The PDK used here is IHP SG13G2 with a modified .lib file: the timing, capacitance and power values were changed, while the .lef, .gds and wire RC files are unchanged. All results below are for the modified .lib, and differ from what the original PDK gives.

`config.mk`:
```
export PLATFORM = ihp-sg13g2
export DESIGN_NAME = fft_io_ctrl
export DESIGN_NICKNAME = d
export VERILOG_FILES = /design/src/rtl/fft_io_pkg.sv /design/src/rtl/fft_io_skid.sv /design/src/rtl/fft_io_ctrl.sv
export SDC_FILE = /design/constraint.sdc
export NUM_CORES = 1
export LEC_CHECK = 0
export ABC_AREA = 1
export BUFFER_PORTS_ARGS = -buffer_cell sg13g2_buf_2
export CAP_MARGIN = 5
export CORE_MARGIN = 18
export CORE_UTILIZATION = 41
export CTS_CLUSTER_SIZE = 7
export DETAILED_ROUTE_END_ITERATION = 10
export LIB_FILES = /design/modified/sg13g2_stdcell_typ_1p20V_25C.lib
export PLACE_DENSITY = 0.68
export SLEW_MARGIN = 20
export SYNTH_ARGS = -nofsm -noshare
export SYNTH_HDL_FRONTEND = slang
export SYNTH_HIERARCHICAL = 1
export SYNTH_SLANG_ARGS = --single-unit
```
`constraint.sdc`:
```
create_clock -name clk -period 8 [get_ports clk]
set_input_delay 2 -clock clk [delete_from_list [all_inputs] [get_ports clk]]
set_output_delay 2 -clock clk [all_outputs]
set_load 0.02 [all_outputs]
```
`src/rtl/fft_io_pkg.sv`:
```
// ============================================================================
// Module   : fft_io_pkg
// Brief    : Shared state encoding and address/slice helpers for fft_io_ctrl.
// Revision : 1.0
// ============================================================================
`default_nettype none

package fft_io_pkg;

    typedef enum logic [2:0] {
        ST_IDLE   = 3'd0,
        ST_LOAD   = 3'd1,
        ST_RUN    = 3'd2,
        ST_UNLOAD = 3'd3,
        ST_DRAIN  = 3'd4
    } state_t;

    localparam int c_max_addr_w = 16;

    // Reverses the low 'width' bits of val; bits above width come back zero.
    function automatic logic [c_max_addr_w-1:0] bit_rev(input logic [c_max_addr_w-1:0] val,
                                                        input int width);
        logic [c_max_addr_w-1:0] res;
        res = '0;
        for (int i = 0; i < c_max_addr_w; i++) begin
            if (i < width) begin
                res[width-1-i] = val[i];
            end
        end
        return res;
    endfunction

    function automatic int lane_off(input int lane, input int word_size);
        return lane * 2 * word_size;
    endfunction

endpackage

`default_nettype wire

```
`src/rtl/fft_io_skid.sv`:
```
// ============================================================================
// Module   : fft_io_skid
// Brief    : Two-entry ready/valid buffer absorbing the one-cycle read latency.
// Revision : 1.0
// ============================================================================
`default_nettype none

module fft_io_skid #(
    parameter int WIDTH = 65
) (
    input  logic             clk,
    input  logic             reset,
    input  logic             in_valid,
    input  logic [WIDTH-1:0] in_data,
    output logic             out_valid,
    input  logic             out_ready,
    output logic [WIDTH-1:0] out_data,
    output logic [1:0]       level
);

    logic [WIDTH-1:0] r_slot0;
    logic [WIDTH-1:0] r_slot1;
    logic             r_head;
    logic             r_tail;
    logic [1:0]       r_count;
    logic             w_push;
    logic             w_pop;

    assign w_push    = in_valid & (r_count != 2'd2);
    assign w_pop     = out_valid & out_ready;
    assign out_valid = (r_count != 2'd0);
    assign out_data  = r_head ? r_slot1 : r_slot0;
    assign level     = r_count;

    always_ff @(posedge clk or posedge reset) begin
        if (reset) begin
            r_slot0 <= '0;
            r_slot1 <= '0;
            r_head  <= 1'b0;
            r_tail  <= 1'b0;
            r_count <= 2'd0;
        end else begin
            if (w_push) begin
                if (r_tail) r_slot1 <= in_data;
                else        r_slot0 <= in_data;
                r_tail <= ~r_tail;
            end
            if (w_pop) begin
                r_head <= ~r_head;
            end
            case ({w_push, w_pop})
                2'b10:   r_count <= r_count + 2'd1;
                2'b01:   r_count <= r_count - 2'd1;
                default: r_count <= r_count;
            endcase
        end
    end

endmodule

`default_nettype wire

```
`src/rtl/fft_io_ctrl.sv`:
```
// ============================================================================
// Module   : fft_io_ctrl
// Brief    : Frame load / FFT launch / result unload controller with backpressure.
// Revision : 1.0
// ============================================================================
`default_nettype none

module fft_io_ctrl
    import fft_io_pkg::*;
#(
    parameter int N         = 32,
    parameter int WORD_SIZE = 16,
    parameter int LANES     = 2,
    parameter int ADDR_W    = $clog2(N)
) (
    input  logic                           clk,
    input  logic                           reset,
    input  logic                           en,
    input  logic                           in_valid,
    output logic                           in_ready,
    input  logic [LANES*2*WORD_SIZE-1:0]   in_data,
    input  logic                           in_last,
    output logic                           out_valid,
    input  logic                           out_ready,
    output logic [LANES*2*WORD_SIZE-1:0]   out_data,
    output logic                           out_last,
    input  logic                           bitrev_out,
    output logic                           mem_wr_en,
    output logic [LANES*ADDR_W-1:0]        mem_wr_addr,
    output logic [LANES*2*WORD_SIZE-1:0]   mem_wr_data,
    output logic                           mem_rd_en,
    output logic [LANES*ADDR_W-1:0]        mem_rd_addr,
    input  logic [LANES*2*WORD_SIZE-1:0]   mem_rd_data,
    output logic                           fft_start,
    input  logic                           fft_done,
    output logic                           busy,
    output logic                           frame_err
);

    localparam int c_sample_w = 2 * WORD_SIZE;
    localparam int c_data_w   = LANES * c_sample_w;
    localparam int c_beats    = N / LANES;
    localparam int c_cnt_w    = $clog2(c_beats);
    localparam logic [c_cnt_w-1:0] c_last_beat = c_cnt_w'(c_beats - 1);

    state_t               r_state;
    logic [c_cnt_w-1:0]   r_beat_cnt;
    logic [c_cnt_w-1:0]   r_rd_cnt;
    logic                 r_bitrev;
    logic                 r_accept_ok;
    logic                 r_fft_start;
    logic                 r_frame_err;
    logic                 r_rd_pend;
    logic                 r_pend_last;

    logic                 w_in_fire;
    logic                 w_rd_fire;
    logic                 w_skid_ready;
    logic                 w_skid_pop;
    logic [1:0]           w_level;
    logic [c_data_w:0]    w_skid_out;

    assign in_ready     = r_accept_ok & en;
    assign w_in_fire    = in_valid & in_ready;
    assign w_skid_ready = out_ready & en;
    assign w_skid_pop   = out_valid & w_skid_ready;

    // Issue a read only if the beat it returns next cycle is guaranteed a slot.
    assign w_rd_fire = en & (r_state == ST_UNLOAD) &
                       (({1'b0, w_level} + {2'b00, r_rd_pend}) <= (3'd1 + {2'b00, w_skid_pop}));

    assign mem_wr_en = w_in_fire;
    assign mem_rd_en = w_rd_fire;
    assign fft_start = r_fft_start;
    assign busy      = (r_state != ST_IDLE);
    assign frame_err = r_frame_err;
    assign out_data  = w_skid_out[c_data_w-1:0];
    assign out_last  = w_skid_out[c_data_w];

    for (genvar l = 0; l < LANES; l++) begin : g_lane
        localparam int c_off = lane_off(l, WORD_SIZE);
        logic [ADDR_W-1:0] w_wr_k;
        logic [ADDR_W-1:0] w_rd_k;
        logic [ADDR_W-1:0] w_rd_a;

        assign w_wr_k = ADDR_W'(int'(r_beat_cnt) * LANES + l);
        assign w_rd_k = ADDR_W'(int'(r_rd_cnt) * LANES + l);
        assign w_rd_a = r_bitrev ? ADDR_W'(bit_rev(c_max_addr_w'(w_rd_k), ADDR_W)) : w_rd_k;

        assign mem_wr_addr[l*ADDR_W +: ADDR_W]     = w_in_fire ? w_wr_k : '0;
        assign mem_rd_addr[l*ADDR_W +: ADDR_W]     = w_rd_fire ? w_rd_a : '0;
        assign mem_wr_data[c_off +: c_sample_w]    = w_in_fire ? in_data[c_off +: c_sample_w] : '0;
    end

    fft_io_skid #(
        .WIDTH (c_data_w + 1)
    ) u_skid (
        .clk       (clk),
        .reset     (reset),
        .in_valid  (r_rd_pend),
        .in_data   ({r_pend_last, mem_rd_data}),
        .out_valid (out_valid),
        .out_ready (w_skid_ready),
        .out_data  (w_skid_out),
        .level     (w_level)
    );

    always_ff @(posedge clk or posedge reset) begin
        if (reset) begin
            r_state     <= ST_IDLE;
            r_beat_cnt  <= '0;
            r_rd_cnt    <= '0;
            r_bitrev    <= 1'b0;
            r_accept_ok <= 1'b0;
            r_fft_start <= 1'b0;
            r_frame_err <= 1'b0;
            r_rd_pend   <= 1'b0;
            r_pend_last <= 1'b0;
        end else begin
            r_fft_start <= 1'b0;
            r_rd_pend   <= w_rd_fire;
            r_pend_last <= w_rd_fire & (r_rd_cnt == c_last_beat);
            if (en) begin
                case (r_state)
                    ST_IDLE: begin
                        r_accept_ok <= 1'b1;
                        if (w_in_fire) begin
                            r_bitrev   <= bitrev_out;
                            r_beat_cnt <= c_cnt_w'(1);
                            r_state    <= ST_LOAD;
                            if (in_last) r_frame_err <= 1'b1;
                        end
                    end
                    ST_LOAD: begin
                        if (w_in_fire) begin
                            if (in_last != (r_beat_cnt == c_last_beat)) r_frame_err <= 1'b1;
                            if (r_beat_cnt == c_last_beat) begin
                                r_beat_cnt  <= '0;
                                r_accept_ok <= 1'b0;
                                r_fft_start <= 1'b1;
                                r_state     <= ST_RUN;
                            end else begin
                                r_beat_cnt <= r_beat_cnt + 1'b1;
                            end
                        end
                    end
                    ST_RUN: begin
                        if (fft_done) begin
                            r_rd_cnt <= '0;
                            r_state  <= ST_UNLOAD;
                        end
                    end
                    ST_UNLOAD: begin
                        if (w_rd_fire) begin
                            if (r_rd_cnt == c_last_beat) begin
                                r_rd_cnt <= '0;
                                r_state  <= ST_DRAIN;
                            end else begin
                                r_rd_cnt <= r_rd_cnt + 1'b1;
                            end
                        end
                    end
                    ST_DRAIN: begin
                        if ((w_level == 2'd0) && !r_rd_pend) begin
                            r_accept_ok <= 1'b1;
                            r_state     <= ST_IDLE;
                        end
                    end
                    default: r_state <= ST_IDLE;
                endcase
            end
        end
    end

endmodule

`default_nettype wire

```
`ihp-sg13g2_excerpts/config.mk`:
```
# Some lines of ihp-sg13g2/config.mk
# A value set with ?= is a default, which the design's own settings replace.
export DONT_USE_CELLS += \
sg13g2_lgcp_1 \
sg13g2_sighold \
sg13g2_slgcp_1 \
sg13g2_dfrbp_2
export IO_PLACER_V ?= Metal2
export IO_PLACER_H ?= Metal3
export CORE_MARGIN ?= 17.5
export PLACE_DENSITY ?= 0.65
export MIN_ROUTING_LAYER    ?= Metal2
export MAX_ROUTING_LAYER    ?= Metal5
```
`ihp-sg13g2_excerpts/tech.lef`:
```
# Some lines of ihp-sg13g2/lef/sg13g2_tech.lef
LAYER Metal2
  TYPE ROUTING ;
  DIRECTION VERTICAL ;
  PITCH 0.48 ;
  WIDTH 0.20 ;
END Metal2
LAYER Metal3
  TYPE ROUTING ;
  DIRECTION HORIZONTAL ;
  PITCH 0.42 ;
  WIDTH 0.20 ;
END Metal3
LAYER Metal4
  TYPE ROUTING ;
  DIRECTION VERTICAL ;
  PITCH 0.48 ;
  WIDTH 0.20 ;
END Metal4
LAYER Metal5
  TYPE ROUTING ;
  DIRECTION HORIZONTAL ;
  PITCH 0.42 ;
  WIDTH 0.20 ;
END Metal5
# Some lines of ihp-sg13g2/lef/sg13g2_stdcell.lef
SITE CoreSite
  CLASS CORE ;
  SIZE 0.48 BY 3.78 ;
END CoreSite
```
`ihp-sg13g2_excerpts/setRC.tcl`:
```
# Some lines of ihp-sg13g2/setRC.tcl
# Resistance in kohm and capacitance in pF, per um of wire. Final timing uses extracted values instead.
set_layer_rc -layer Metal2 -resistance 2.53519E-03 -capacitance 1.69121E-04
set_layer_rc -layer Metal3 -resistance 1.54329E-03 -capacitance 1.82832E-04
set_layer_rc -layer Metal4 -resistance 6.31424E-04 -capacitance 1.66454E-04
set_layer_rc -layer Metal5 -resistance 6.84051E-04 -capacitance 8.57431E-05
set_wire_rc -signal -resistance 2.07259E-03 -capacitance 1.73072E-04
set_wire_rc -clock -resistance 2.48603E-03 -capacitance 1.44812E-04
```
`ihp-sg13g2_excerpts/modified/cells.lib`:
```
/* modified .lib (not the original values) */
/* An excerpt, not the whole library; the values are the modified ones that the flow read. It holds,
   for a selection of cell families, the type with the most instances after synthesis (run 1). Some
   cells of the worst setup path after layout (run 1) are included. Delay tables are given for some
   arcs of that path, cut to the rows and columns near its slews and loads. Further tables are
   examples, with their first few index points only. Other cells, attributes and tables are omitted.
   */
/* /design/modified/sg13g2_stdcell_typ_1p20V_25C.lib (modified) */
library (sg13g2_stdcell_typ_1p20V_25C) {
  delay_model : table_lookup;
  capacitive_load_unit (1,pf);
  leakage_power_unit : "1pW";
  time_unit : "1ns";
  voltage_unit : "1V";
  input_threshold_pct_fall : 50;
  input_threshold_pct_rise : 50;
  nom_voltage : 1.2;
  output_threshold_pct_fall : 50;
  output_threshold_pct_rise : 50;
  slew_lower_threshold_pct_fall : 20;
  slew_lower_threshold_pct_rise : 20;
  slew_upper_threshold_pct_fall : 80;
  slew_upper_threshold_pct_rise : 80;
  power_lut_template (POWER_7x7ds1) {
    variable_1 : input_transition_time;
    variable_2 : total_output_net_capacitance;
  }
  lu_table_template (TIMING_DELAY_7x7ds1) {
    variable_1 : input_net_transition;
    variable_2 : total_output_net_capacitance;
  }
  power_lut_template (passive_POWER_7x1ds1) {
    variable_1 : input_transition_time;
  }
  cell (sg13g2_a21oi_1) {
    area : 9.072;
    cell_leakage_power : 164.847;
    pin (Y) {
      direction : "output";
      function : "!((A1*A2)+B1)";
      timing () {
        related_pin : "A1";
        timing_sense : negative_unate;
        timing_type : combinational;
        cell_rise (TIMING_DELAY_7x7ds1) {
          index_1 ("0.0186, 0.0966, 0.174");
          index_2 ("0.001, 0.0234");
          values ( \
            "0.0356518, 0.135814", \
            "0.0552123, 0.160483", \
            "0.0659198, 0.181224" \
          );
        }
      }
    }
    pin (A1) {
      direction : "input";
      capacitance : 0.00403865;
    }
    pin (A2) {
      direction : "input";
      capacitance : 0.00408632;
    }
    pin (B1) {
      direction : "input";
      capacitance : 0.00385691;
    }
  }
  cell (sg13g2_and3_1) {
    area : 12.7008;
    cell_leakage_power : 134.929;
    pin (X) {
      direction : "output";
      function : "(A*B*C)";
      timing () {
        related_pin : "A";
        timing_sense : positive_unate;
        timing_type : combinational;
        cell_rise (TIMING_DELAY_7x7ds1) {
          index_1 ("0.0186, 0.0966");
          index_2 ("0.001, 0.0234");
          values ( \
            "0.0503442, 0.0926845", \
            "0.068152, 0.110778" \
          );
        }
      }
    }
    pin (A) {
      direction : "input";
      capacitance : 0.00344858;
    }
    pin (B) {
      direction : "input";
      capacitance : 0.0034196;
    }
    pin (C) {
      direction : "input";
      capacitance : 0.00343057;
    }
  }
  cell (sg13g2_buf_1) {
    area : 7.2576;
    cell_leakage_power : 103.698;
    pin (X) {
      direction : "output";
      function : "A";
      timing () {
        related_pin : "A";
        timing_sense : positive_unate;
        timing_type : combinational;
        cell_fall (TIMING_DELAY_7x7ds1) {
          index_1 ("0.0186, 0.0966, 0.174");
          index_2 ("0.001, 0.0234, 0.039, 0.0648");
          values ( \
            "0.029511, 0.060419, 0.0799534, 0.112094", \
            "0.0478695, 0.0795962, 0.0991676, 0.131334", \
            "0.0590358, 0.0915398, 0.111172, 0.143424" \
          );
        }
      }
    }
    pin (A) {
      direction : "input";
      capacitance : 0.00298767;
    }
  }
  cell (sg13g2_buf_2) {
    area : 9.072;
    pin (X) {
      direction : "output";
      function : "A";
      timing () {
        related_pin : "A";
        timing_sense : positive_unate;
        timing_type : combinational;
        cell_rise (TIMING_DELAY_7x7ds1) {
          index_1 ("0.0186, 0.0966");
          index_2 ("0.001, 0.0468");
          values ( \
            "0.0313982, 0.0706731", \
            "0.0523647, 0.0922449" \
          );
        }
      }
    }
    pin (A) {
      direction : "input";
      capacitance : 0.00345742;
    }
  }
  cell (sg13g2_dfrbpq_1) {
    area : 48.9888;
    cell_leakage_power : 495.201;
    pin (Q) {
      direction : "output";
      function : "IQ";
      timing () {
        related_pin : "CLK";
        timing_sense : non_unate;
        timing_type : rising_edge;
        cell_rise (TIMING_DELAY_7x7ds1) {
          index_1 ("0.0186, 0.0966, 0.174");
          index_2 ("0.001, 0.0234");
          values ( \
            "0.115671, 0.163951", \
            "0.143473, 0.192179", \
            "0.162468, 0.211085" \
          );
        }
      }
    }
    pin (CLK) {
      direction : "input";
      capacitance : 0.00387755;
      internal_power () {
        rise_power (passive_POWER_7x1ds1) {
          index_1 ("0.0186, 0.0966");
          values ( \
            "0.00651761, 0.00628969" \
          );
        }
      }
    }
    pin (D) {
      direction : "input";
      capacitance : 0.00198747;
    }
    pin (RESET_B) {
      direction : "input";
      capacitance : 0.00712132;
    }
    ff (IQ,IQN) {
      clear : "RESET_B'";
      clocked_on : "CLK";
      next_state : "D";
    }
  }
  cell (sg13g2_inv_1) {
    area : 5.4432;
    cell_leakage_power : 91.9847;
    pin (Y) {
      direction : "output";
      function : "!(A)";
    }
    pin (A) {
      direction : "input";
      capacitance : 0.00329757;
    }
  }
  cell (sg13g2_inv_2) {
    area : 7.2576;
    pin (Y) {
      direction : "output";
      function : "!(A)";
      timing () {
        related_pin : "A";
        timing_sense : negative_unate;
        timing_type : combinational;
        cell_fall (TIMING_DELAY_7x7ds1) {
          index_1 ("0.0186, 0.0966, 0.174");
          index_2 ("0.001, 0.0468");
          values ( \
            "0.0115929, 0.0480168", \
            "0.0229261, 0.0785568", \
            "0.0287847, 0.101297" \
          );
        }
      }
    }
    pin (A) {
      direction : "input";
      capacitance : 0.00652611;
    }
  }
  cell (sg13g2_mux2_1) {
    area : 18.144;
    cell_leakage_power : 305.46;
    pin (X) {
      direction : "output";
      function : "(!S*A0)+(S*A1)";
      timing () {
        related_pin : "A0";
        timing_sense : positive_unate;
        timing_type : combinational;
        cell_rise (TIMING_DELAY_7x7ds1) {
          index_1 ("0.0186, 0.0966");
          index_2 ("0.001, 0.0234");
          values ( \
            "0.0489904, 0.092782", \
            "0.0710123, 0.11501" \
          );
        }
      }
      internal_power () {
        related_pin : "S";
        rise_power (POWER_7x7ds1) {
          index_1 ("0.0186, 0.0966");
          index_2 ("0.001, 0.0234");
          values ( \
            "0.00599067, 0.00624186", \
            "0.00593038, 0.00616884" \
          );
        }
      }
    }
    pin (A0) {
      direction : "input";
      capacitance : 0.00369813;
    }
    pin (A1) {
      direction : "input";
      capacitance : 0.00383653;
    }
    pin (S) {
      direction : "input";
      capacitance : 0.00671691;
    }
  }
  cell (sg13g2_nand2_1) {
    area : 7.2576;
    cell_leakage_power : 114.556;
    pin (Y) {
      direction : "output";
      function : "!(A*B)";
      timing () {
        related_pin : "A";
        timing_sense : negative_unate;
        timing_type : combinational;
        cell_fall (TIMING_DELAY_7x7ds1) {
          index_1 ("0.0186, 0.0966, 0.174");
          index_2 ("0.001, 0.0234");
          values ( \
            "0.021406, 0.0881408", \
            "0.0375812, 0.117575", \
            "0.0466986, 0.142851" \
          );
        }
      }
    }
    pin (A) {
      direction : "input";
      capacitance : 0.00259734;
    }
    pin (B) {
      direction : "input";
      capacitance : 0.00268031;
    }
  }
  cell (sg13g2_nor2_1) {
    area : 7.2576;
    cell_leakage_power : 108.63;
    pin (Y) {
      direction : "output";
      function : "!(A+B)";
      internal_power () {
        related_pin : "B";
        rise_power (POWER_7x7ds1) {
          index_1 ("0.0186, 0.0966");
          index_2 ("0.001, 0.0234");
          values ( \
            "0.00231879, 0.0027525", \
            "0.0022322, 0.00248956" \
          );
        }
      }
    }
    pin (A) {
      direction : "input";
      capacitance : 0.00325353;
    }
    pin (B) {
      direction : "input";
      capacitance : 0.00312339;
    }
  }
  cell (sg13g2_nor2b_1) {
    area : 9.072;
    pin (Y) {
      direction : "output";
      function : "!(A+!B_N)";
      timing () {
        related_pin : "A";
        timing_sense : negative_unate;
        timing_type : combinational;
        cell_rise (TIMING_DELAY_7x7ds1) {
          index_1 ("0.0186, 0.0966");
          index_2 ("0.001, 0.0234");
          values ( \
            "0.017661, 0.084044", \
            "0.0291271, 0.10168" \
          );
        }
      }
    }
    pin (A) {
      direction : "input";
      capacitance : 0.00312812;
    }
    pin (B_N) {
      direction : "input";
      capacitance : 0.00242455;
    }
  }
  cell (sg13g2_nor2b_2) {
    area : 12.7008;
    pin (Y) {
      direction : "output";
      function : "!(A+!B_N)";
      timing () {
        related_pin : "A";
        timing_sense : negative_unate;
        timing_type : combinational;
        cell_rise (TIMING_DELAY_7x7ds1) {
          index_1 ("0.0186, 0.0966");
          index_2 ("0.001, 0.0468");
          values ( \
            "0.0153609, 0.083459", \
            "0.0256526, 0.101122" \
          );
        }
      }
    }
    pin (A) {
      direction : "input";
      capacitance : 0.00606867;
    }
    pin (B_N) {
      direction : "input";
      capacitance : 0.0028681;
    }
  }
  cell (sg13g2_o21ai_1) {
    area : 9.072;
    cell_leakage_power : 93.7136;
    pin (Y) {
      direction : "output";
      function : "!((A1+A2)*B1)";
      timing () {
        related_pin : "A1";
        timing_sense : negative_unate;
        timing_type : combinational;
        cell_rise (TIMING_DELAY_7x7ds1) {
          index_1 ("0.0186, 0.0966");
          index_2 ("0.001, 0.0234");
          values ( \
            "0.0568153, 0.190083", \
            "0.0810461, 0.217627" \
          );
        }
      }
    }
    pin (A1) {
      direction : "input";
      capacitance : 0.00394471;
    }
    pin (A2) {
      direction : "input";
      capacitance : 0.0039085;
    }
    pin (B1) {
      direction : "input";
      capacitance : 0.00375527;
    }
  }
  cell (sg13g2_tielo) {
    area : 7.2576;
    cell_leakage_power : 72.8885;
    pin (L_LO) {
      direction : "output";
      function : "0";
    }
  }
}
```
Results with the modified .lib:
== The excerpt's cells in the synthesized netlist (run 1) ==
Instances and area
  nor2_1: number 318, area of all instances 2307.9 um^2
  dfrbpq_1: number 151, area of all instances 7397.3 um^2
  nor2b_1: number 76, area of all instances 689.5 um^2
  mux2_1: number 65, area of all instances 1179.4 um^2
  buf_1: number 51, area of all instances 370.1 um^2
  inv_1: number 23, area of all instances 125.2 um^2
  buf_2: number 17, area of all instances 154.2 um^2
  nand2_1: number 17, area of all instances 123.4 um^2
  a21oi_1: number 5, area of all instances 45.4 um^2
  inv_2: number 4, area of all instances 29.0 um^2
  o21ai_1: number 3, area of all instances 27.2 um^2
  and3_1: number 1, area of all instances 12.7 um^2
  nor2b_2: number 1, area of all instances 12.7 um^2
  tielo: number 1, area of all instances 7.3 um^2
  other types (12): number 182, area of all instances 2095.6 um^2
  all cells: number 915, area of all instances 14576.9 um^2

== Worst setup path after layout (run 1), arc by arc ==
With extracted wires. A load is pins plus wire; the timer also models wire resistance, so a delay can differ from the table's value at that load.
Start of the path
  path type: input -> output
  arrival at the input port: 2.0000 ns
Arc by arc
  buf_2: timing arc A->X, edges rise->rise, wire delay to the input 0.0001 ns, slew at the input 0.0001 ns, load capacitance 0.0280 pF, arc delay 0.0492 ns, output arrival 2.0493 ns
  nand2_1: timing arc A->Y, edges rise->fall, wire delay to the input 0.0005 ns, slew at the input 0.0369 ns, load capacitance 0.0117 pF, arc delay 0.0585 ns, output arrival 2.1082 ns
  nor2b_2: timing arc A->Y, edges fall->rise, wire delay to the input 0.0002 ns, slew at the input 0.0554 ns, load capacitance 0.0270 pF, arc delay 0.0608 ns, output arrival 2.1692 ns
  inv_2: timing arc A->Y, edges rise->fall, wire delay to the input 0.0002 ns, slew at the input 0.0644 ns, load capacitance 0.0254 pF, arc delay 0.0436 ns, output arrival 2.2130 ns
  buf_1: timing arc A->X, edges fall->fall, wire delay to the input 0.0002 ns, slew at the input 0.0354 ns, load capacitance 0.0266 pF, arc delay 0.0683 ns, output arrival 2.2815 ns
  buf_1: timing arc A->X, edges fall->fall, wire delay to the input 0.0004 ns, slew at the input 0.0495 ns, load capacitance 0.0250 pF, arc delay 0.0699 ns, output arrival 2.3517 ns
  buf_1: timing arc A->X, edges fall->fall, wire delay to the input 0.0003 ns, slew at the input 0.0468 ns, load capacitance 0.0332 pF, arc delay 0.0794 ns, output arrival 2.4314 ns
  nor2b_1: timing arc A->Y, edges fall->rise, wire delay to the input 0.0004 ns, slew at the input 0.0607 ns, load capacitance 0.0057 pF, arc delay 0.0384 ns, output arrival 2.4702 ns
  buf_2: timing arc A->X, edges rise->rise, wire delay to the input 0.0001 ns, slew at the input 0.0351 ns, load capacitance 0.0248 pF, arc delay 0.0561 ns, output arrival 2.5264 ns
At the end point
  arrival time: 2.5268 ns
  required time: 6.0000 ns
  path slack: 3.4732 ns

Results with the modified .lib:
==> results of run 1 <==
==> layer usage <==
| metal | up-vias | routed length (µm) |
|---|---|---|
| Metal1 | 3964 | - |
| Metal2 | 3466 | 18400 |
| Metal3 | 88 | 17600 |
| Metal4 | 0 | 570 |
| Metal5 | - | 0 |
==> worst max-delay path, delay by kind of cell <==
family / cells / cell delay, ns
buffers and inverters: 6 / 0.37
AND/OR/NAND/NOR: 3 / 0.16
==> state kept, by name (all words and copies together) (netlist names) <==
name	flops
u_skid/r_slot0	65
u_skid/r_slot1	65
r_beat_cnt	4
r_rd_cnt	4
r_state	3
u_skid/level	2
fft_start	1
frame_err	1
r_accept_ok	1
r_bitrev	1
r_pend_last	1
r_rd_pend	1
u_skid/r_head	1
u_skid/r_tail	1
==> cell usage in the layout, fill, tap and decap left out, types with 4 or more instances in the layout <==
cell      synthesis  layout
nor4_1          137     137
nor2_1          318     318
mux2_1           65      65
nand2_1          17      17
a21oi_1           5       5
buf_2            17     299
inv_1            23      23
buf_8             5      33
dfrbpq_1        151     151
inv_2             4       4
nor2b_1          76      76
buf_16            0      16
nor3_2            8       8
buf_1            51     125
nor3_1           10      10
==> synthesized netlist by cell type <==
| cell type | n | share of area (%) |
|---|---|---|
| nand2b_1 | 2 | 0.12 |
| inv_2 | 4 | 0.20 |
| and2_1 | 1 | 0.062 |
| mux2_1 | 65 | 8.1 |
| nand2_2 | 3 | 0.22 |
| tielo | 1 | 0.050 |
| nor4_1 | 137 | 10 |
| nor2b_2 | 1 | 0.087 |
| inv_1 | 23 | 0.86 |
| nor3_2 | 8 | 0.90 |
| a21oi_1 | 5 | 0.31 |
| nand2_1 | 17 | 0.85 |
| nor2b_1 | 76 | 4.7 |
| inv_4 | 1 | 0.075 |
| buf_4 | 10 | 1.0 |
| a22oi_1 | 1 | 0.074 |
| o21ai_1 | 3 | 0.19 |
| nor2_1 | 318 | 16 |
| nor3_1 | 10 | 0.62 |
| and3_1 | 1 | 0.087 |
| dfrbpq_1 | 151 | 51 |
| nand3_1 | 3 | 0.19 |
| buf_1 | 51 | 2.5 |
| buf_2 | 17 | 1.1 |
| nor2_2 | 1 | 0.075 |
| buf_8 | 5 | 0.81 |
==> kinds of logic (layout without fill, tap and decap cells) <==
kind of cell    Yosys count  in the layout  share of synthesized area (%)
simple gates            578            578                           34.0
flops                   151            151                           50.7
buf+inv                 111            501                           6.53
mux                      65             65                           8.09
compound gates            9              9                          0.572
other cells               1              1                         0.0498
==> stage by stage <==
stage	hold WS, ns	setup slack (ns)	cells	util, %	area [µm²]
CTS	0.197	3.47	1305	54.3	18900
global route	0.200	3.41	1305	54.3	18900
global placement	0.192	3.50	1247	49.7	17300
floorplan	0.184	3.55	915	-	14600
finish	0.195	3.47	1305	54.3	18900
detailed placement	0.194	3.47	1247	49.7	17300
==> layout make-up <==
cell class	instances	area (µm²)	share of cell area (%)
sequential	151	7400	39.1
multi-input combinational	652	6220	32.9
timing repair buffer	415	3540	18.7
clock buffer	58	1590	8.38
inverter	28	165	0.873
tie	1	7.26	0.0384
==> worst paths after layout <==
| check | endpoint | slack [ns] | cells past startpoint |
|---|---|---|---|
| setup / recovery | mem_wr_data[30] | 3.47 | 9 |
| hold / removal | u_skid/r_slot0[7]$_DFFE_PP0P_ | 0.20 | 2 |
| setup reg to reg | u_skid/r_slot0[29]$_DFFE_PP0P_ | 6.89 | 11 |
| hold reg to reg | u_skid/r_slot0[7]$_DFFE_PP0P_ | 0.20 | 2 |
| max in group asynchronous | u_skid/r_slot0[8]$_DFFE_PP0P_ | 5.28 | 7 |
| min in group asynchronous | r_accept_ok$_DFFE_PP0P_ | 2.00 | 2 |
==> power groups by stage <==
stage                     clock network (µW)  registers, µW  logic, µW
final                                    991           1050       1250
after global routing                    1040           1080       1380
after CTS                               1000           1050       1270
after detailed placement                   0           1050       1260
after global placement                     0           1040       1250
after floorplan                            0           1010        844
==> results.toml, run 1 <==
[outcome]
status = "finished with violations"
violations = "fanout limit"

[logic_synthesis]
synthCells = 915
ys_types = 26
yosysWarnings = 4
syn-num-nets = 1051
ys_seq_area_share_pct = 50.7
synth.avg_cell_area_um2 = 15.9
ys_ff_latch = 151
syn-cell-area_um2 = 14600

[power]
p_total_uw = 3300
p_clk_share_pct = 30.1
internal_power_uw = 2080
switchingPower_uw = 1220
power_frac_seq_pct = 31.9
p_sw_share_pct = 37.0
combPwrFrac_pct = 38.1
peakVddDrop_mv = 3.04
power_density_nw_per_um2 = 174
p_leak_uw = 1.35

[cts]
clock_path_buffers = 3
cts_tree = "built"
clk_pin_slew_worst_paths_ns = 0.01
postCtsSetupBuffers = 0
root_buffer = "buf_8"
htreeDepth = 5
cts_sinks = 151
insertion_delay_ns = 0.22
hold_buffers = 0
cts_resized = 0
cts_buffers = 49

[detailed_routing]
vias = 7518
drc = 0
drt_iter0_markers = 361
dr.pass1.iters = 4
ant_nets = 0
wire_per_inst_um = 28.0
via_per_inst = 5.76
routed_wirelength_mm = 36.6

[sta]
final.period_utilization_pct = 56.6
tns_ns = 0
fmax_mhz = 221
drv_slew = 0
drv_fanout = 1
setup_viol = 0
slew_headroom_pct = 92.2
clock_skew_ns = 0.00951
min_period_ns = 4.53
hold_violations = 0
rsz0062_at_grt = "no"
worstMarginPinSlew_ns = 0.196

[worst_setup_path]
startpoint_type = "input pin"
r2r-start = "u_skid/level[1]$_DFFE_PP0P_"
end_kind = "output pin"
startpoint = "en"
cp.arrival_ns = 2.53
required_ns = 6.00
crit_chain = "buf_2 > nand2_1 > nor2b_2 > inv_2 > buf_1 > buf_1 > buf_1 > nor2b_1 > buf_2"
cpMaxStageDelayCell = "buf_1"
max_stage_delay_ns = 0.08
cp_max_fo = 8
cp_common_cell = "buf_1"
crit_type = "in2out"

[global_route]
grt_pass1_wl_mm = 56.0
grt_max_degree = 17
metal3_usage_pct = 16.2
antenna_found_initial = 0
metal2_usage_pct = 22.6
top_usage_layer = "Metal2"
metal4_usage_pct = 0
grt_usage_pct = 9.52
grt-ovfl-total = 0
grt_pass1_vias = 8015

[cells_and_area]
diodes = 0
area_growth_pct = 29.7
drive_above_1_share_pct = 28.0
nets = 1434
fillers = 1959

[place]
io_buffers = 290
dp_hpwl_mm = 29.3
place.gp.congestion = 0.720

[floorplanning]
die_h_um = 225
die_area_um2 = 50400
initial_core_util_pct = 41.8
fp.dieW_um = 225
rows = 49
tap_cells = 0
pin_count = 292
core_um2 = 34900

[run]
maxCapViolCount = 0

[worst_hold_path]
holdCritPathClass = "reg2reg"
hp-start = "u_skid/r_slot0[7]$_DFFE_PP0P_"
(Power assumes the default switching activity.)
==> run 2, diff against run 1 <==
- ABC_AREA: 1 -> 0
- PLACE_DENSITY: 0.68 -> 0.72
- clock period: 8 -> 3.7 ns (I/O delays scaled with it)
Results with the modified .lib:
==> results.toml, run 2 <==
[outcome]
status = "finished with violations"
violations = "fanout limit"

[detailed_routing]
routed_wirelength_mm = 30.1
ant_nets = 0
wire_per_inst_um = 31.2
drt_iter0_markers = 212
via_per_inst = 5.68
dr.pass1.iters = 4
vias = 5476
drc = 0

[logic_synthesis]
ys_ff_latch = 151
synth_common_cells = "mux2_1 (197), dfrbpq_1 (151), and2_1 (73)"
synth_top_area_cell = "dfrbpq_1"
synth.avg_cell_area_um2 = 22.9
ys_types = 34
yosysTopAreaCellShare_pct = 54.9
synthFlopType = "dfrbpq_1"
yosysWarnings = 4
ys_seq_area_share_pct = 54.9
synthCells = 588
synth.area.top_cells = "dfrbpq_1 (55%), mux2_1 (27%), and2_1 (4.9%)"
synth_most_common_cell = "mux2_1"
syn-cell-area_um2 = 13500
syn-num-nets = 724

[cells_and_area]
post-route-util_pct = 54.5
area_growth_pct = 30.1
nets = 1093
final_cell_mix = "buf_2 (299), mux2_1 (197), dfrbpq_1 (151)"
layout_commonest_cell = "buf_2"
diodes = 0
drive_above_1_share_pct = 36.6
reg_top3 = "u_skid/r_slot0 (65), u_skid/r_slot1 (65)"

[cts]
root_buffer = "buf_8"
cts_tree = "built"
hold_buffers = 0
insertion_delay_ns = 0.22
clk_pin_slew_worst_paths_ns = 0.02
postCtsSetupBuffers = 0
cts_buffers = 49
cts_resized = 0
htreeDepth = 5
cts_sinks = 151
clock_path_buffers = 3

[place]
place.gp.congestion = 0.694
io_buffers = 290
dp_hpwl_mm = 24.0

[worst_setup_path]
worstReg2RegEnd = "u_skid/r_slot0[59]$_DFFE_PP0P_"
cp.arrival_ns = 1.57
crit_path_end = "mem_wr_data[56]"
cp_max_fo = 8
startpoint = "en"
crit_type = "in2out"
cpMaxStageDelayCell = "buf_1"
reg2reg_slack_ns = 2.52
cp_common_cell = "buf_1"
startpoint_type = "input pin"
crit_chain = "buf_2 > and3_1 > buf_1 > buf_1 > buf_1 > buf_1 > and2_1 > buf_2"
required_ns = 2.77
ff2ff_path_depth = 7
end_kind = "output pin"
max_stage_delay_ns = 0.10
r2r-start = "u_skid/level[0]$_DFFE_PP0P_"

[floorplanning]
fp.dieW_um = 217
rows = 47
initial_core_util_pct = 41.9
core_um2 = 32100
die_h_um = 217
pin_count = 292
die_area_um2 = 47200
tap_cells = 0

[sta]
slew_headroom_pct = 88.4
drv_fanout = 1
clock_skew_ns = 0.00994
drv_slew = 0
final.period_utilization_pct = 67.3
rsz0062_at_grt = "no"
hold_violations = 0
worstMarginPinSlew_ns = 0.290
fmax_mhz = 401
setup_viol = 0
tns_ns = 0
min_period_ns = 2.49

[power]
p_sw_share_pct = 34.1
combPwrFrac_pct = 34.0
p_leak_uw = 1.27
p_clk_share_pct = 32.0
peakVddDrop_mv = 4.16
switchingPower_uw = 2280
power_density_nw_per_um2 = 381
internal_power_uw = 4400
power_frac_seq_pct = 34.0

[global_route]
grt_usage_pct = 8.36
grt_max_degree = 17
grt_pass1_vias = 6105
grt_pass1_wl_mm = 44.8
antenna_found_initial = 0
grt-ovfl-total = 0

[run]
maxCapViolCount = 0

[worst_hold_path]
holdCritPathClass = "reg2reg"
holdPathStages = 2
==> run 2: per-layer routing <==
| layer | wire length, µm | part of all wire, % | GRT usage, % | up-vias |
|---|---|---|---|---|
| Metal4 | 514 | 1.7 | 0.130 | 0 |
| Metal3 | 14500 | 48 | 14.1 | 70 |
| Metal2 | 15100 | 50 | 19.8 | 2493 |
| Metal1 | - | - | - | 2913 |
| Metal5 | 0 | 0 | 0 | - |
==> run 2: area by class of cell <==
type,count,area [µm²]
Fill cell,1696,14600
Sequential cell,151,7400
Timing Repair Buffer,360,3140
Inverter,15,87.1
Tie cell,1,7.26
Multi-Input combinational cell,379,5300
Clock buffer,58,1590
==> run 2: per-stage QoR <==
stage | hold WS [ns] | instances | instance area [µm²] | setup WS, ns | total power [µW]
after CTS | 0.212 | 964 | 17500 | 1.21 | 6750
after global placement | 0.208 | 906 | 15900 | 1.25 | 4540
after floorplan | 0.209 | 588 | 13500 | 0.571 | 3780
final | 0.210 | 964 | 17500 | 1.21 | 6680
after global routing | 0.220 | 964 | 17500 | 1.15 | 7030
after detailed placement | 0.208 | 906 | 15900 | 1.22 | 4570
==> run 2: worst min-delay path by stage <==
stage / startpoint / end / slack [ns]
after global routing: frame_err$_DFFE_PP0P_ / frame_err$_DFFE_PP0P_ / 0.22
after global placement: frame_err$_DFFE_PP0P_ / frame_err$_DFFE_PP0P_ / 0.21
after floorplan: u_skid/r_tail$_DFFE_PP0P_ / u_skid/r_tail$_DFFE_PP0P_ / 0.21
after CTS: frame_err$_DFFE_PP0P_ / frame_err$_DFFE_PP0P_ / 0.21
final: frame_err$_DFFE_PP0P_ / frame_err$_DFFE_PP0P_ / 0.21
after detailed placement: frame_err$_DFFE_PP0P_ / frame_err$_DFFE_PP0P_ / 0.21
==> run 2: power groups by stage <==
| stage | Combinational (µW) | Sequential, µW | Clock (µW) |
|---|---|---|---|
| after global placement | 2280 | 2260 | 0 |
| final | 2270 | 2270 | 2140 |
| after floorplan | 1590 | 2190 | 0 |
| after CTS | 2310 | 2280 | 2160 |
| after global routing | 2450 | 2330 | 2240 |
| after detailed placement | 2290 | 2280 | 0 |
==> run 2: cells by family (layout without fill, tap and decap cells) <==
| logic type | Yosys count | after routing | synth area share (%) |
|---|---|---|---|
| other cells | 1 | 1 | 0.0539 |
| simple gates | 146 | 146 | 9.90 |
| flops | 151 | 151 | 54.9 |
| xor+xnor | 2 | 2 | 0.216 |
| compound gates | 33 | 33 | 2.55 |
| buf+inv | 57 | 433 | 5.65 |
| mux | 198 | 198 | 26.7 |
==> run 2: worst max-delay path, delay by kind of cell <==
kind,cells,cell delay (ns)
buffers and inverters,6,0.49
and+or+nand+nor,2,0.15
==> run 3, diff against run 2 <==
- ABC_AREA: 0 -> 1
- PLACE_DENSITY: 0.72 -> 0.71
- clock period: 3.7 -> 2.2 ns (I/O delays scaled with it)
Results with the modified .lib:
==> results.toml, run 3 (synthesis results as in run 1) <==
[worst_setup_path]
reg2reg_slack_ns = 1.14
worstReg2RegEnd = "u_skid/r_slot1[5]$_DFFE_PP0P_"
ff2ff_path_depth = 10
crit_type = "in2out"
startpoint_type = "input pin"
cp.arrival_ns = 1.11
required_ns = 1.65
crit_chain = "buf_2 > nand2_1 > nor2b_2 > inv_2 > buf_1 > buf_1 > buf_1 > nor2b_1 > buf_2"
end_kind = "output pin"
cpMaxStageDelayCell = "buf_1"
max_stage_delay_ns = 0.09
cp_common_cell = "buf_1"
r2r-start = "u_skid/level[1]$_DFFE_PP0P_"
cp_max_fo = 8

[power]
internal_power_uw = 7560
combPwrFrac_pct = 38.2
p_clk_share_pct = 30.0
switchingPower_uw = 4460
power_frac_seq_pct = 31.8
peakVddDrop_mv = 8.31
p_leak_uw = 1.34
power_density_nw_per_um2 = 635
p_sw_share_pct = 37.1

[cts]
insertion_delay_ns = 0.22
cts_resized = 0
root_buffer = "buf_8"
htreeDepth = 5
clock_path_buffers = 3
hold_buffers = 0
cts_tree = "built"
clk_pin_slew_worst_paths_ns = 0.01
postCtsSetupBuffers = 0
cts_buffers = 49
cts_sinks = 151

[cells_and_area]
diodes = 0
post-route-util_pct = 54.3
area_growth_pct = 29.9
reg_top3 = "u_skid/r_slot0 (65), u_skid/r_slot1 (65)"
design_area_um2 = 18900
layout_commonest_cell = "nor2_1"
drive_above_1_share_pct = 28.4
nets = 1436
final_cell_mix = "nor2_1 (318), buf_2 (303), dfrbpq_1 (151)"

[sta]
fmax_mhz = 604
rsz0062_at_grt = "no"
worstMarginPinSlew_ns = 0.243
finalWorstSetupSlack_ns = 0.545
drv_slew = 0
min_period_ns = 1.66
hold_violations = 0
whs_ns = 0.195
clock_skew_ns = 0.00797
tns_ns = 0
setup_viol = 0
drv_fanout = 1
slew_headroom_pct = 90.3
final.period_utilization_pct = 75.2

[global_route]
grt_pass1_vias = 7996
grt_pass1_wl_mm = 56.1
grt-ovfl-total = 0
grt_usage_pct = 9.52
grt_max_degree = 17
antenna_found_initial = 0

[detailed_routing]
wire_per_inst_um = 27.9
vias = 7526
drt_iter0_markers = 396
ant_nets = 0
drc = 0
dr.pass1.iters = 5
via_per_inst = 5.76
routed_wirelength_mm = 36.4

[outcome]
status = "finished with violations"
violations = "fanout limit"

[floorplanning]
initial_core_util_pct = 41.8
die_area_um2 = 50400
tap_cells = 0
pin_count = 292
core_um2 = 34900
fp.dieW_um = 225
die_h_um = 225
rows = 49

[place]
place.gp.congestion = 0.737
place_area_um2 = 17400
io_buffers = 290
dp_hpwl_mm = 29.1
dp_slack_ns = 0.557

[worst_hold_path]
hold-path-endpoint = "r_accept_ok$_DFFE_PP0P_"
hp-start = "r_accept_ok$_DFFE_PP0P_"
holdCritPathClass = "reg2reg"
holdPathStages = 2

[run]
maxCapViolCount = 0
run 3: area by class of cell:
| cell class | instances | area, µm² |
|---|---|---|
| clock buffers | 58 | 1590 |
| tie cells | 1 | 7.26 |
| flip-flops and latches | 151 | 7400 |
| multi-input cells | 652 | 6220 |
| inverters | 28 | 167 |
| repair buffers | 417 | 3560 |
| fillers | 1970 | 15900 |
run 3: worst max path at each step:
| stage | cells after the start | slack [ns] | start | to |
|---|---|---|---|---|
| floorplan | 1 | 0.45 | reset | u_skid/level[0]$_DFFE_PP0P_ |
| global placement | 9 | 0.60 | en | mem_wr_data[29] |
| detailed placement | 9 | 0.56 | en | mem_wr_data[25] |
| CTS | 9 | 0.55 | en | mem_wr_data[25] |
| global route | 9 | 0.49 | en | mem_wr_data[25] |
| finish | 9 | 0.54 | en | mem_wr_data[25] |
run 3: power by group through the flow:
stage	combinational [µW]	clock (µW)	sequential [µW]
after detailed placement	4610	0	3840
after floorplan	3070	0	3670
after global routing	5060	3770	3930
after CTS	4640	3640	3830
after global placement	4560	0	3790
final	4590	3610	3820
run 3: worst max-delay path, delay by kind of cell:
family        cells  cell delay (ns)
simple gates      3             0.16
buf+inv           6             0.39
run 3: metal layers:
layer / wire, µm / GRT usage (%)
Metal2: 18400 / 22.4
Metal3: 17600 / 16.3
Metal4: 475 / 0
Metal5: 0 / 0
run 3: per-stage QoR:
| stage | std cells | total power, µW |
|---|---|---|
| final | 1307 | 12000 |
| after global routing | 1307 | 12800 |
| after CTS | 1307 | 12100 |
| after detailed placement | 1249 | 8440 |
| after global placement | 1249 | 8350 |
| after floorplan | 915 | 6740 |
